[src/rtl/dpram_fifo_ctrl_pkg.sv]
// Shared constants and output-register state encoding for the dual-port RAM FIFO controller.
package dpram_fifo_ctrl_pkg;

  localparam int DATA_W_DEF = 8;
  localparam int ADDR_W_DEF = 4;
  localparam int DEPTH      = 2 ** ADDR_W_DEF;

  typedef enum logic {
    EMPTY = 1'b0,
    FULL  = 1'b1
  } out_state_t;

endpackage

[src/rtl/dpram_fifo_ctrl_fifo_ptr_cnt.sv]
// Write/read pointers and RAM occupancy counter; full and empty are judged from level alone.
module fifo_ptr_cnt #(
  parameter int ADDR_W = 4
) (
  input  logic              clk,
  input  logic              rst_n,
  input  logic              flush,
  input  logic              inc,
  input  logic              dec,
  output logic [ADDR_W-1:0] wr_ptr,
  output logic [ADDR_W-1:0] rd_ptr,
  output logic [ADDR_W:0]   level
);

  // Pointers wrap naturally at 2**ADDR_W; simultaneous inc and dec leave level unchanged.
  always_ff @(posedge clk or negedge rst_n) begin
    if (!rst_n) begin
      wr_ptr <= '0;
      rd_ptr <= '0;
      level  <= '0;
    end else if (flush) begin
      wr_ptr <= '0;
      rd_ptr <= '0;
      level  <= '0;
    end else begin
      if (inc) wr_ptr <= wr_ptr + 1'b1;
      if (dec) rd_ptr <= rd_ptr + 1'b1;
      if (inc && !dec)
        level <= level + 1'b1;
      else if (dec && !inc)
        level <= level - 1'b1;
    end
  end

endmodule

[src/rtl/dpram_fifo_ctrl.sv]
// FIFO controller driving a 16x8 true dual-port RAM: port 0 writes on the rising edge,
// port 1 reads on the falling edge, and a one-entry output register hides the read latency.
module dpram_fifo_ctrl
  import dpram_fifo_ctrl_pkg::*;
#(
  parameter int DATA_W   = DATA_W_DEF,
  parameter int ADDR_W   = ADDR_W_DEF,
  parameter int AF_LEVEL = 14
) (
  input  logic              clk,
  input  logic              rst_n,
  input  logic              flush,
  input  logic [DATA_W-1:0] in_data,
  input  logic              in_valid,
  output logic              in_ready,
  output logic [DATA_W-1:0] out_data,
  output logic              out_valid,
  input  logic              out_ready,
  output logic [ADDR_W-1:0] ram_addr_0,
  output logic [DATA_W-1:0] ram_wdata_0,
  output logic              ram_we_0,
  output logic              ram_re_0,
  output logic [ADDR_W-1:0] ram_addr_1,
  input  logic [DATA_W-1:0] ram_rdata_1,
  output logic              ram_we_1,
  output logic              ram_re_1,
  output logic [ADDR_W:0]   level,
  output logic              almost_full
);

  localparam logic [ADDR_W:0] FULL_LEVEL = (ADDR_W+1)'(2 ** ADDR_W);
  localparam logic [ADDR_W:0] AF_THRESH  = (ADDR_W+1)'(AF_LEVEL);

  logic [ADDR_W-1:0] wr_ptr;
  logic [ADDR_W-1:0] rd_ptr;
  logic              wr;
  logic              rd;
  out_state_t        state;

  // in_ready depends only on registered level, so no combinational path from out_ready.
  assign in_ready    = (level != FULL_LEVEL);
  assign almost_full = (level >= AF_THRESH);
  assign wr          = in_valid && in_ready && !flush;
  assign rd          = (level != '0) && (!out_valid || out_ready) && !flush;

  assign ram_we_0    = wr;
  assign ram_addr_0  = wr_ptr;
  assign ram_wdata_0 = in_data;
  assign ram_re_0    = 1'b0;
  assign ram_re_1    = rd;
  assign ram_addr_1  = rd_ptr;
  assign ram_we_1    = 1'b0;

  fifo_ptr_cnt #(.ADDR_W(ADDR_W)) u_ptr_cnt (
    .clk    (clk),
    .rst_n  (rst_n),
    .flush  (flush),
    .inc    (wr),
    .dec    (rd),
    .wr_ptr (wr_ptr),
    .rd_ptr (rd_ptr),
    .level  (level)
  );

  // RAM data captured on the falling edge is loaded here at the rising edge closing the read cycle.
  always_ff @(posedge clk or negedge rst_n) begin
    if (!rst_n) begin
      state     <= EMPTY;
      out_valid <= 1'b0;
      out_data  <= '0;
    end else if (flush) begin
      state     <= EMPTY;
      out_valid <= 1'b0;
      out_data  <= '0;
    end else begin
      case (state)
        EMPTY: begin
          if (rd) begin
            state     <= FULL;
            out_valid <= 1'b1;
            out_data  <= ram_rdata_1;
          end
        end
        FULL: begin
          if (rd) begin
            out_data <= ram_rdata_1;
          end else if (out_ready) begin
            state     <= EMPTY;
            out_valid <= 1'b0;
          end
        end
        default: begin
          state     <= EMPTY;
          out_valid <= 1'b0;
        end
      endcase
    end
  end

endmodule

[config.mk]
export PLATFORM = asap7
export DESIGN_NAME = dpram_fifo_ctrl
export DESIGN_NICKNAME = d
export VERILOG_FILES = /design/src/rtl/dpram_fifo_ctrl_pkg.sv /design/src/rtl/dpram_fifo_ctrl_fifo_ptr_cnt.sv /design/src/rtl/dpram_fifo_ctrl.sv
export SDC_FILE = /design/constraint.sdc
export NUM_CORES = 1
export LEC_CHECK = 0
export BUFFER_PORTS_ARGS = -buffer_cell BUFx2_ASAP7_75t_R
export CAP_MARGIN = 20
export CORE_ASPECT_RATIO = 0.6
export CORE_UTILIZATION = 47
export CORNER = TC
export CTS_BUF_LIST = BUFx4_ASAP7_75t_R BUFx8_ASAP7_75t_R
export DETAILED_ROUTE_END_ITERATION = 16
export PLACE_DENSITY = 0.8
export RECOVER_POWER = 100
export SYNTH_ARGS = -nofsm -noshare
export SYNTH_HDL_FRONTEND = slang
export SYNTH_SLANG_ARGS = --single-unit
[constraint.sdc]
# times in ps, capacitances in fF
create_clock -name clk -period 350 [get_ports clk]
set_input_delay 35 -clock clk [delete_from_list [all_inputs] [get_ports clk]]
set_output_delay 35 -clock clk [all_outputs]
set_load 2 [all_outputs]
# Yosys cells after proc, flatten, opt, wreduce, memory -nomap -nowiden
# Cells that the tools add are included.
[totals]
word_cells = 51
out_inout_bits = 36
ff_bits = 23
inputBits = 21
[classes]
n_addsub = 4
n_eq_ne = 4
n_bitwise = 1
n_reduce_logical = 16
n_lt_le_gt_ge = 1
muxes = 19
[op_table]
columns = ["cell", "n"]
rows = [
  ["4-bit two-way mux", 4],
  ["8-bit two-way mux", 2],
  ["5-bit two-way mux", 3],
  ["4-bit by 1-bit adder with 4-bit output (second input constant)", 2],
  ["1-bit two-way mux", 8],
  ["1-bit logical AND", 6],
  ["3-bit != test (second input constant)", 2],
  ["5-bit by 1-bit adder with 5-bit output (second input constant)", 1],
  ["5-bit by 4-bit >= comparator with 1-bit output (second input constant)", 1],
  ["5-bit != test (second input constant)", 1],
  ["5-bit nonzero test", 1],
  ["5-bit by 1-bit subtractor with 5-bit output (second input constant)", 1],
  ["1-bit zero test", 4],
  ["1-bit one-hot mux with 2 select lines", 2],
  ["2-bit nonzero test", 2],
  ["3-bit by 2-bit != test with 1-bit output (second input constant)", 1],
  ["3-bit AND reduction", 1],
  ["3-bit nonzero test", 1],
  ["1-bit logical OR", 1],
  ["1-bit NOT", 1],
]

# Depth between registers and ports, before layout
# Gate-level depths: netlist of run 1.
[depth]
word_depth = 8
depth_mapped = 11
depth_no_buf = 10

# Hierarchy
# A second synthesis of run 1 with hierarchy kept.
[hier_totals]
cells_unflattened = 152
hier_area_um2 = 20.295
[by_module_without_submodules]
columns = ["mod", "area_per_inst_um2", "instances", "seq_area_each_um2", "cells_each"]
rows = [
  ["fifo_ptr_cnt", 10.891, 1, 4.928, 76],
  ["dpram_fifo_ctrl", 9.404, 1, 3.791, 76],
]

# Worst setup path after synthesis of run 1
# OpenSTA, ideal clock, no wires.
[synth_path]
kind = "register -> register"
start = "register u_ptr_cnt.level[2]"
end = "register u_ptr_cnt.level[3]"
path_stages_with_launch = 11
arrival_ps = 360.1
setup_ps = 26.9
required_ps = 323.1
path_buffers = 0
setup_slack_ps = -37.0
cell_sequence = "DFFASRHQNx1 AND4x2 AO211x2 INVx6 AND2x4 MAJx2 FAx1 INVx1 AND2x2 OA33x2 OAI21x1"
[synth_lines]
columns = ["element", "line_no", "text"]
rows = [
  ["start: declaration", "dpram_fifo_ctrl_fifo_ptr_cnt.sv:12", "output logic [ADDR_W:0] level"],
  ["start signal: assignment", "dpram_fifo_ctrl_fifo_ptr_cnt.sv:29", "level <= level + 1'b1;"],
  ["start signal: assignment", "dpram_fifo_ctrl_fifo_ptr_cnt.sv:31", "level <= level - 1'b1;"],
  ["5-bit != test (*)", "dpram_fifo_ctrl.sv:41", "assign in_ready = (level != FULL_LEVEL);"],
  ["1-bit logical AND (*) (2 in a row)", "dpram_fifo_ctrl.sv:43", "assign wr = in_valid && in_ready && !flush;"],
  ["via ram_we_0", "dpram_fifo_ctrl.sv:21", "output logic ram_we_0,"],
  ["1-bit logical AND / 1-bit zero test (equally long branches)", "dpram_fifo_ctrl_fifo_ptr_cnt.sv:28, dpram_fifo_ctrl_fifo_ptr_cnt.sv:30", ""],
  ["5-bit two-way mux / 1-bit logical AND (equally long branches)", "dpram_fifo_ctrl_fifo_ptr_cnt.sv:28, dpram_fifo_ctrl_fifo_ptr_cnt.sv:30", ""],
  ["5-bit two-way mux / 3-bit nonzero test (equally long branches)", "-", ""],
]
# Mark *: on every way through the listed nets, which the timed path passes. The rest lies on a longest branch. The select of a mux whose other input is x is not followed.
# A chain may end at the register's enable or synchronous reset.

# Worst setup path after layout of run 1
[layout_path]
start = "register u_ptr_cnt.level[2]"
end = "register u_ptr_cnt.level[3]"
[layout_via]
elab_chain_len = 7
[layout_lines]
columns = ["element"]
rows = [
  ["parallel branches: the longest is 7 deep, another holds 5-bit by 1-bit subtractor with 5-bit output"],
]
# Parallel ways; which one is timed is not known. The select of a mux whose other input is x is not followed.

==> impl_metrics.toml, run 1 <==
[status]
status = "complete, no violations"

[power]
p_per_area_mw_per_mm2 = 13700
leakagePower_nw = 19.3
ir_worst_vdd_mv = 3.09

[die]
core_um2 = 40.4
start_util_pct = 48.6
die_w_um = 10.3
die-area_um2 = 72.5
io_pins = 57
rows = 18
die_h_um = 7.01

[placed_design]
dp_hpwl_um = 314
port_buffers = 38
place_congestion = 0.527
dp.cells = 243

[sta]
rsz0062_at_grt = "false"
period_minus_slack_ps = 341
maxSlewViolCount = 0
maxSlewHeadroom_pct = 68.7
holdWs_ps = 6.71
period_share_pct = 97.4
worst_pin_slew_ps = 100
final-hold-violation-count = 0
max_freq_mhz = 2930
skew_ps = 2.36
setup_viol = 0

[logic_synthesis]
synth_fa_ha_area_share_pct = 1.71
synth_comb_area_leader = "simple AND/OR/NAND/NOR gates"
synthArstFlopShare_pct = 100
synth_compound_area_share_pct = 16.9
post-synth-top-area-fraction_pct = 44.4
yosysWarnings = 1
netlist_area_um2 = 19.6
synth-xor-area-share_pct = 2.45
yosysSeqAreaShare_pct = 44.4
synthFlopType = "DFFASRHQNx1"
synth_top_cell_by_area = "DFFASRHQNx1"
synth-seq-cells = 23
yosys.area_share.simple_pct = 20.0
ys_top_cells_by_area = "DFFASRHQNx1 44%, INVx1 6.2%, AO21x1 5.8%, AND3x1 5.3%, BUFx2 5.2%"
netlist_instances = 150
syn_area_per_cell_um2 = 0.131
ys_types = 32

[clock_tree]
clk_path_buf_depth = 2
cts_made_buffers = 3
clkSinkCount = 23
clockRootBuffer = "BUFx4"
clkSlewWorstSetupHoldPaths_ps = 24
clock_latency_ps = 52
htreeDepth = 1
cts_tree = "done"

[final_layout]
seq_area_um2 = 8.72
most-common-layout-cells = "56 x BUFx2, 28 x INVx1, 23 x DFFASRHQNx1, 23 x TIEHIx1"
num_antenna_cells = 0
area_growth_pct = 30.5
final_net_count = 248
final_common_cell = "BUFx2"
multiInputGateArea_um2 = 8.05
drive_gt1_share_pct = 40.9
final_cells = 261
fillers = 216

[global_routing]
grt_use_total_pct = 6.91
grt_max_degree = 24
grt_pass1_vias = 1434
overflow = 0
grt_pass1_wl_um = 657

[setup_path]
start_kind = "flip-flop"
path_max_fanout = 4
cp.required_ps = 387
slowest_delay_ps = 69
cp_data_arrival_time_ps = 378
critical_path.cell_chain = "AND4x2 -> AO211x2 -> INVx6 -> AND2x4 -> MAJx2 -> FAx1 -> INVx1 -> AND2x2 -> OA33x2 -> OAI21x1"
crit_type = "reg -> reg"
slowest_stage = "DFFASRHQNx1"
critPathCaptureType = "flip-flop"

[worst_hold_path]
hold_path_class = "in -> async"

[detailed_routing]
totalWireLength_um = 405
vias = 1567
drt_first_iter_violations = 21
firstDrtPassIters = 3
post-route-drc-count = 0
via_per_inst = 6.00
wl_per_cell_um = 1.55
final_antenna_net_count = 0

[flow_run]
maxCapViolations = 0
-- worst max-delay path: cells and delay by family, from the launching register on --
family,cells,cell delay (ps)
adders and majority gates,2,60
DFF,1,69
AOI/OAI and AO/OA,3,84
and+or+nand+nor,3,86
buffers and inverters,2,26
-- kinds of logic after synthesis --
family	Yosys count
buf+inv	47
simple gates	42
flops	23
other cells	2
xor+xnor	3
compound gates	31
fa+ha+maj	2
-- what timing repair did --
item	4_1_cts	5_1_grt
hold endpoints to repair	31	0
setup buffers	3	2
resized for setup	1	3
setup endpoints to repair	1	2
pin swaps	0	3
hold buffers	9	0
-- final cells by class --
type                    count  share of cell area (%)
flip-flops and latches     23                    34.0
inverters                  31                    5.86
tie cells                  25                    4.27
multi-input cells          78                    31.4
repair buffers             64                    18.8
well taps                  36                    4.10
clock buffers               4                    1.59
-- metal layers --
metal	GRT usage (%)	wire [um]	share of wire, %	vias up
M2	16.2	153	38	796
M1	-	-	-	596
M7	0	0	0	-
M5	2.62	18	4.4	0
M6	0	0	0	0
M3	12.6	176	43	134
M4	2.69	57	14	41
-- state kept, by name (all words and copies together), names as in the netlist --
| name | cells |
|---|---|
| out_valid | 1 |
| out_data | 8 |
| u_ptr_cnt.level | 5 |
| state | 1 |
| u_ptr_cnt.rd_ptr | 4 |
| u_ptr_cnt.wr_ptr | 4 |
-- power breakdown --
part	switching (W)	internal [W]	leakage, nW
clock	0.0000225	0.0000206	0.477
sequential	0.0000131	0.0000920	3.54
combinational	0.000107	0.0000967	15.2
total	0.000142	0.000209	19.3
-- cell usage after synthesis, types with 2 or more instances --
| cell | number |
|---|---|
| AND2x2 | 5 |
| AND3x1 | 12 |
| AND4x1 | 2 |
| AO21x1 | 13 |
| AOI21x1 | 5 |
| BUFx2 | 14 |
| BUFx6f | 2 |
| DFFASRHQNx1 | 23 |
| INVx1 | 28 |
| INVx2 | 2 |
| NAND2x1 | 5 |
| NOR2x1 | 2 |
| OA21x2 | 6 |
| OAI21x1 | 3 |
| OR3x1 | 9 |
| XNOR2x2 | 3 |
-- path summary, 6_finish.rpt --
path / from / to / slack, ps / cells after the start
setup / recovery: u_ptr_cnt.level[2] / u_ptr_cnt.level[3] / 9 / 10
hold / removal: rst_n / u_ptr_cnt.rd_ptr[2] / 7 / 2
setup reg to reg: u_ptr_cnt.level[2] / u_ptr_cnt.level[3] / 9 / 10
hold reg to reg: state / state / 68 / 2
max in group asynchronous: rst_n / u_ptr_cnt.wr_ptr[3] / 316 / 2
min in group clk: out_ready / state / 9 / 3
-- metrics by stage --
step	setup WS, ps	instance area [um^2]	utilization, %	total power [W]	setup TNS (ps)
2_1_floorplan	-36.2	20.6	-	0.000250	-36.2
3_3_place_gp	9.41	24.2	59.9	0.000302	0
3_5_place_dp	1.88	24.2	59.9	0.000304	0
4_1_cts	2.14	25.5	63.2	0.000352	0
5_1_grt	1.98	25.6	63.4	0.000363	0
6_report	9.09	25.6	63.4	0.000352	0
No activity file was read; power rests on OpenSTA's default activity.
==> run 2: changes to the inputs <==
Settings changed: BUFFER_PORTS_ARGS -buffer_cell BUFx2_ASAP7_75t_R to -buffer_cell BUFx3_ASAP7_75t_R.
==> run 2 against run 1 <==
Against the previous run: largest cell class unchanged; sequential cell count stayed put; non-clock buffer count shrank 1; utilization increased by 0.43 points; power increased by 0.71%; combinational power about the same; first-iteration DRC count up 120%; worst setup slack lost 6.8 ps; clock power about the same; cell count decreased by 0.38%; register-to-register slack got worse by 7 ps; critical endpoint unchanged; sequential share of layout area shrank 0.23 points.
==> impl_metrics.toml, run 2 (synthesis gave the netlist of run 1 again) <==
[setup_path]
path_max_fanout = 4
ff2ff_setup_slack_ps = 2
worst-path-buf-inv = 2
crit_type = "reg -> reg"
cp_top_family = "simple AND/OR/NAND/NOR gates"
critical_path.cell_chain = "AND4x2 -> AO211x2 -> INVx6 -> AND2x4 -> MAJx2 -> FAx1 -> INVx1 -> AND2x2 -> OA33x2 -> OAI21x1"
start_kind = "flip-flop"
critPathCaptureType = "flip-flop"
slowest_stage = "DFFASRHQNx1"
slowest_delay_ps = 70
cp.required_ps = 387
cp_data_arrival_time_ps = 385

[sta]
setup_slack_ps = 2.26
max_freq_mhz = 2880
maxSlewHeadroom_pct = 68.4
final-hold-violation-count = 0
rsz0062_at_grt = "true"
worst_pin_slew_ps = 101
period_share_pct = 99.4
setup_viol = 0
period_minus_slack_ps = 348
maxSlewViolCount = 0
skew_ps = 2.70

[detailed_routing]
final_antenna_net_count = 0
wl_per_cell_um = 1.58
drt_first_iter_violations = 46
post-route-drc-count = 0
via_per_inst = 6.02
vias = 1564
firstDrtPassIters = 2
totalWireLength_um = 412

[final_layout]
post-route-util_pct = 63.9
final_common_cell = "BUFx2"
seq_area_um2 = 8.72
reg_top3 = "out_data x8, u_ptr_cnt.level x5"
num_antenna_cells = 0
multiInputGateArea_um2 = 8.05
final_net_count = 247
design_area_um2 = 25.8
area_growth_pct = 31.4
fillers = 240
largest_reg_flops = 8
drive_gt1_share_pct = 40.6
largest_register = "out_data"
most-common-layout-cells = "36 x BUFx2, 28 x INVx1, 26 x BUFx3"

[clock_tree]
cts_resized = 0
clkSlewWorstSetupHoldPaths_ps = 27
cts_tree = "done"
clockRootBuffer = "BUFx4"
cts_made_buffers = 3
clk_path_buf_depth = 2
clkSinkCount = 23
htreeDepth = 1
clock_latency_ps = 54

[power]
clockPowerShare_pct = 12.2
ir_worst_vdd_mv = 4.46
swShare_pct = 40.4
combPwrFrac_pct = 57.7
leakagePower_nw = 19.8
power_switching_w = 0.000143
p_int_w = 0.000211
p_per_area_mw_per_mm2 = 13700
power_frac_seq_pct = 30.1

[placed_design]
dp_hpwl_um = 309
dp_slack_ps = 1.65
detailed_place.area_um2 = 24.9
port_buffers = 38
place_congestion = 0.557

[global_routing]
grt_pass1_vias = 1437
overflow = 0
grt_max_degree = 24
grt_use_total_pct = 7.24
grt_pass1_wl_um = 673

[die]
die-area_um2 = 72.5
rows = 18
die_h_um = 7.01
core_um2 = 40.4
start_util_pct = 48.6
io_pins = 57
die_w_um = 10.3

[flow_run]
maxCapViolations = 0

[worst_hold_path]
hold_path_class = "in -> reg"

[status]
status = "complete, no violations"
-- run 2: cell types whose count changed in the layout (fill, tap and decap cells not counted), sizes merged --
cell	change
INV	+1
BUF	-2
-- run 2: per-stage QoR --
stage | std cells | total power [W] | TNS (ps) | hold WS, ps
2_1_floorplan | 173 | 0.000250 | -36.2 | 13.8
3_3_place_gp | 244 | 0.000314 | 0 | 43.8
3_5_place_dp | 244 | 0.000316 | 0 | 44.8
4_1_cts | 259 | 0.000360 | 0 | 3.50
5_1_grt | 260 | 0.000368 | -7.29 | 2.29
6_report | 260 | 0.000354 | 0 | 3.24
-- run 2: worst reg2reg max path: cells and delay by family (launching register included) --
kind            cells  stage delay [ps]
simple gates        3               85
compound gates      3               82
flops               1               70
fa+ha+maj           2               64
buf+inv             2               29
-- run 2: power by group through the flow --
stage	sequential (W)	clock (W)	combinational, W
after floorplan	0.000108	0	0.000142
after global placement	0.000108	0	0.000206
after detailed placement	0.000108	0	0.000208
after CTS	0.000107	0.0000431	0.000210
after global routing	0.000108	0.0000452	0.000214
final	0.000107	0.0000432	0.000204
-- run 2: layer usage --
layer  vias to the layer above  GRT usage (%)  wire length, um
M6                           0              0                0
M1                         594              -                -
M7                           -              0                0
M3                         117           13.6              191
M5                           0           1.73               15
M4                          38           3.89               55
M2                         815           16.4              149
-- run 2: worst paths after layout --
path / from / end / depth (start not counted)
worst max register to register: u_ptr_cnt.level[0] / u_ptr_cnt.level[3] / 10
min in group asynchronous: rst_n / u_ptr_cnt.rd_ptr[3] / 3
worst min-delay path: out_ready / state / 3
worst max-delay path: u_ptr_cnt.level[0] / u_ptr_cnt.level[3] / 10
worst min register to register: state / state / 2
max in group asynchronous: rst_n / u_ptr_cnt.wr_ptr[2] / 3
-- run 2: cell type report --
type                            count  share of cell area [%]
Tap cell                           36                    4.07
Inverter                           31                    5.65
Multi-Input combinational cell     78                    31.2
Clock inverter                      1                   0.339
Timing Repair Buffer               63                    19.5
Sequential cell                    23                    33.8
Clock buffer                        3                    1.19
Tie cell                           25                    4.24
-- run 2: timing repair --
| action | CTS | global route |
|---|---|---|
| setup endpoints to repair | 0 | 1 |
| setup buffers | 0 | 1 |
| hold buffers | 11 | 0 |
| endpoints found under the hold margin | 32 | 0 |
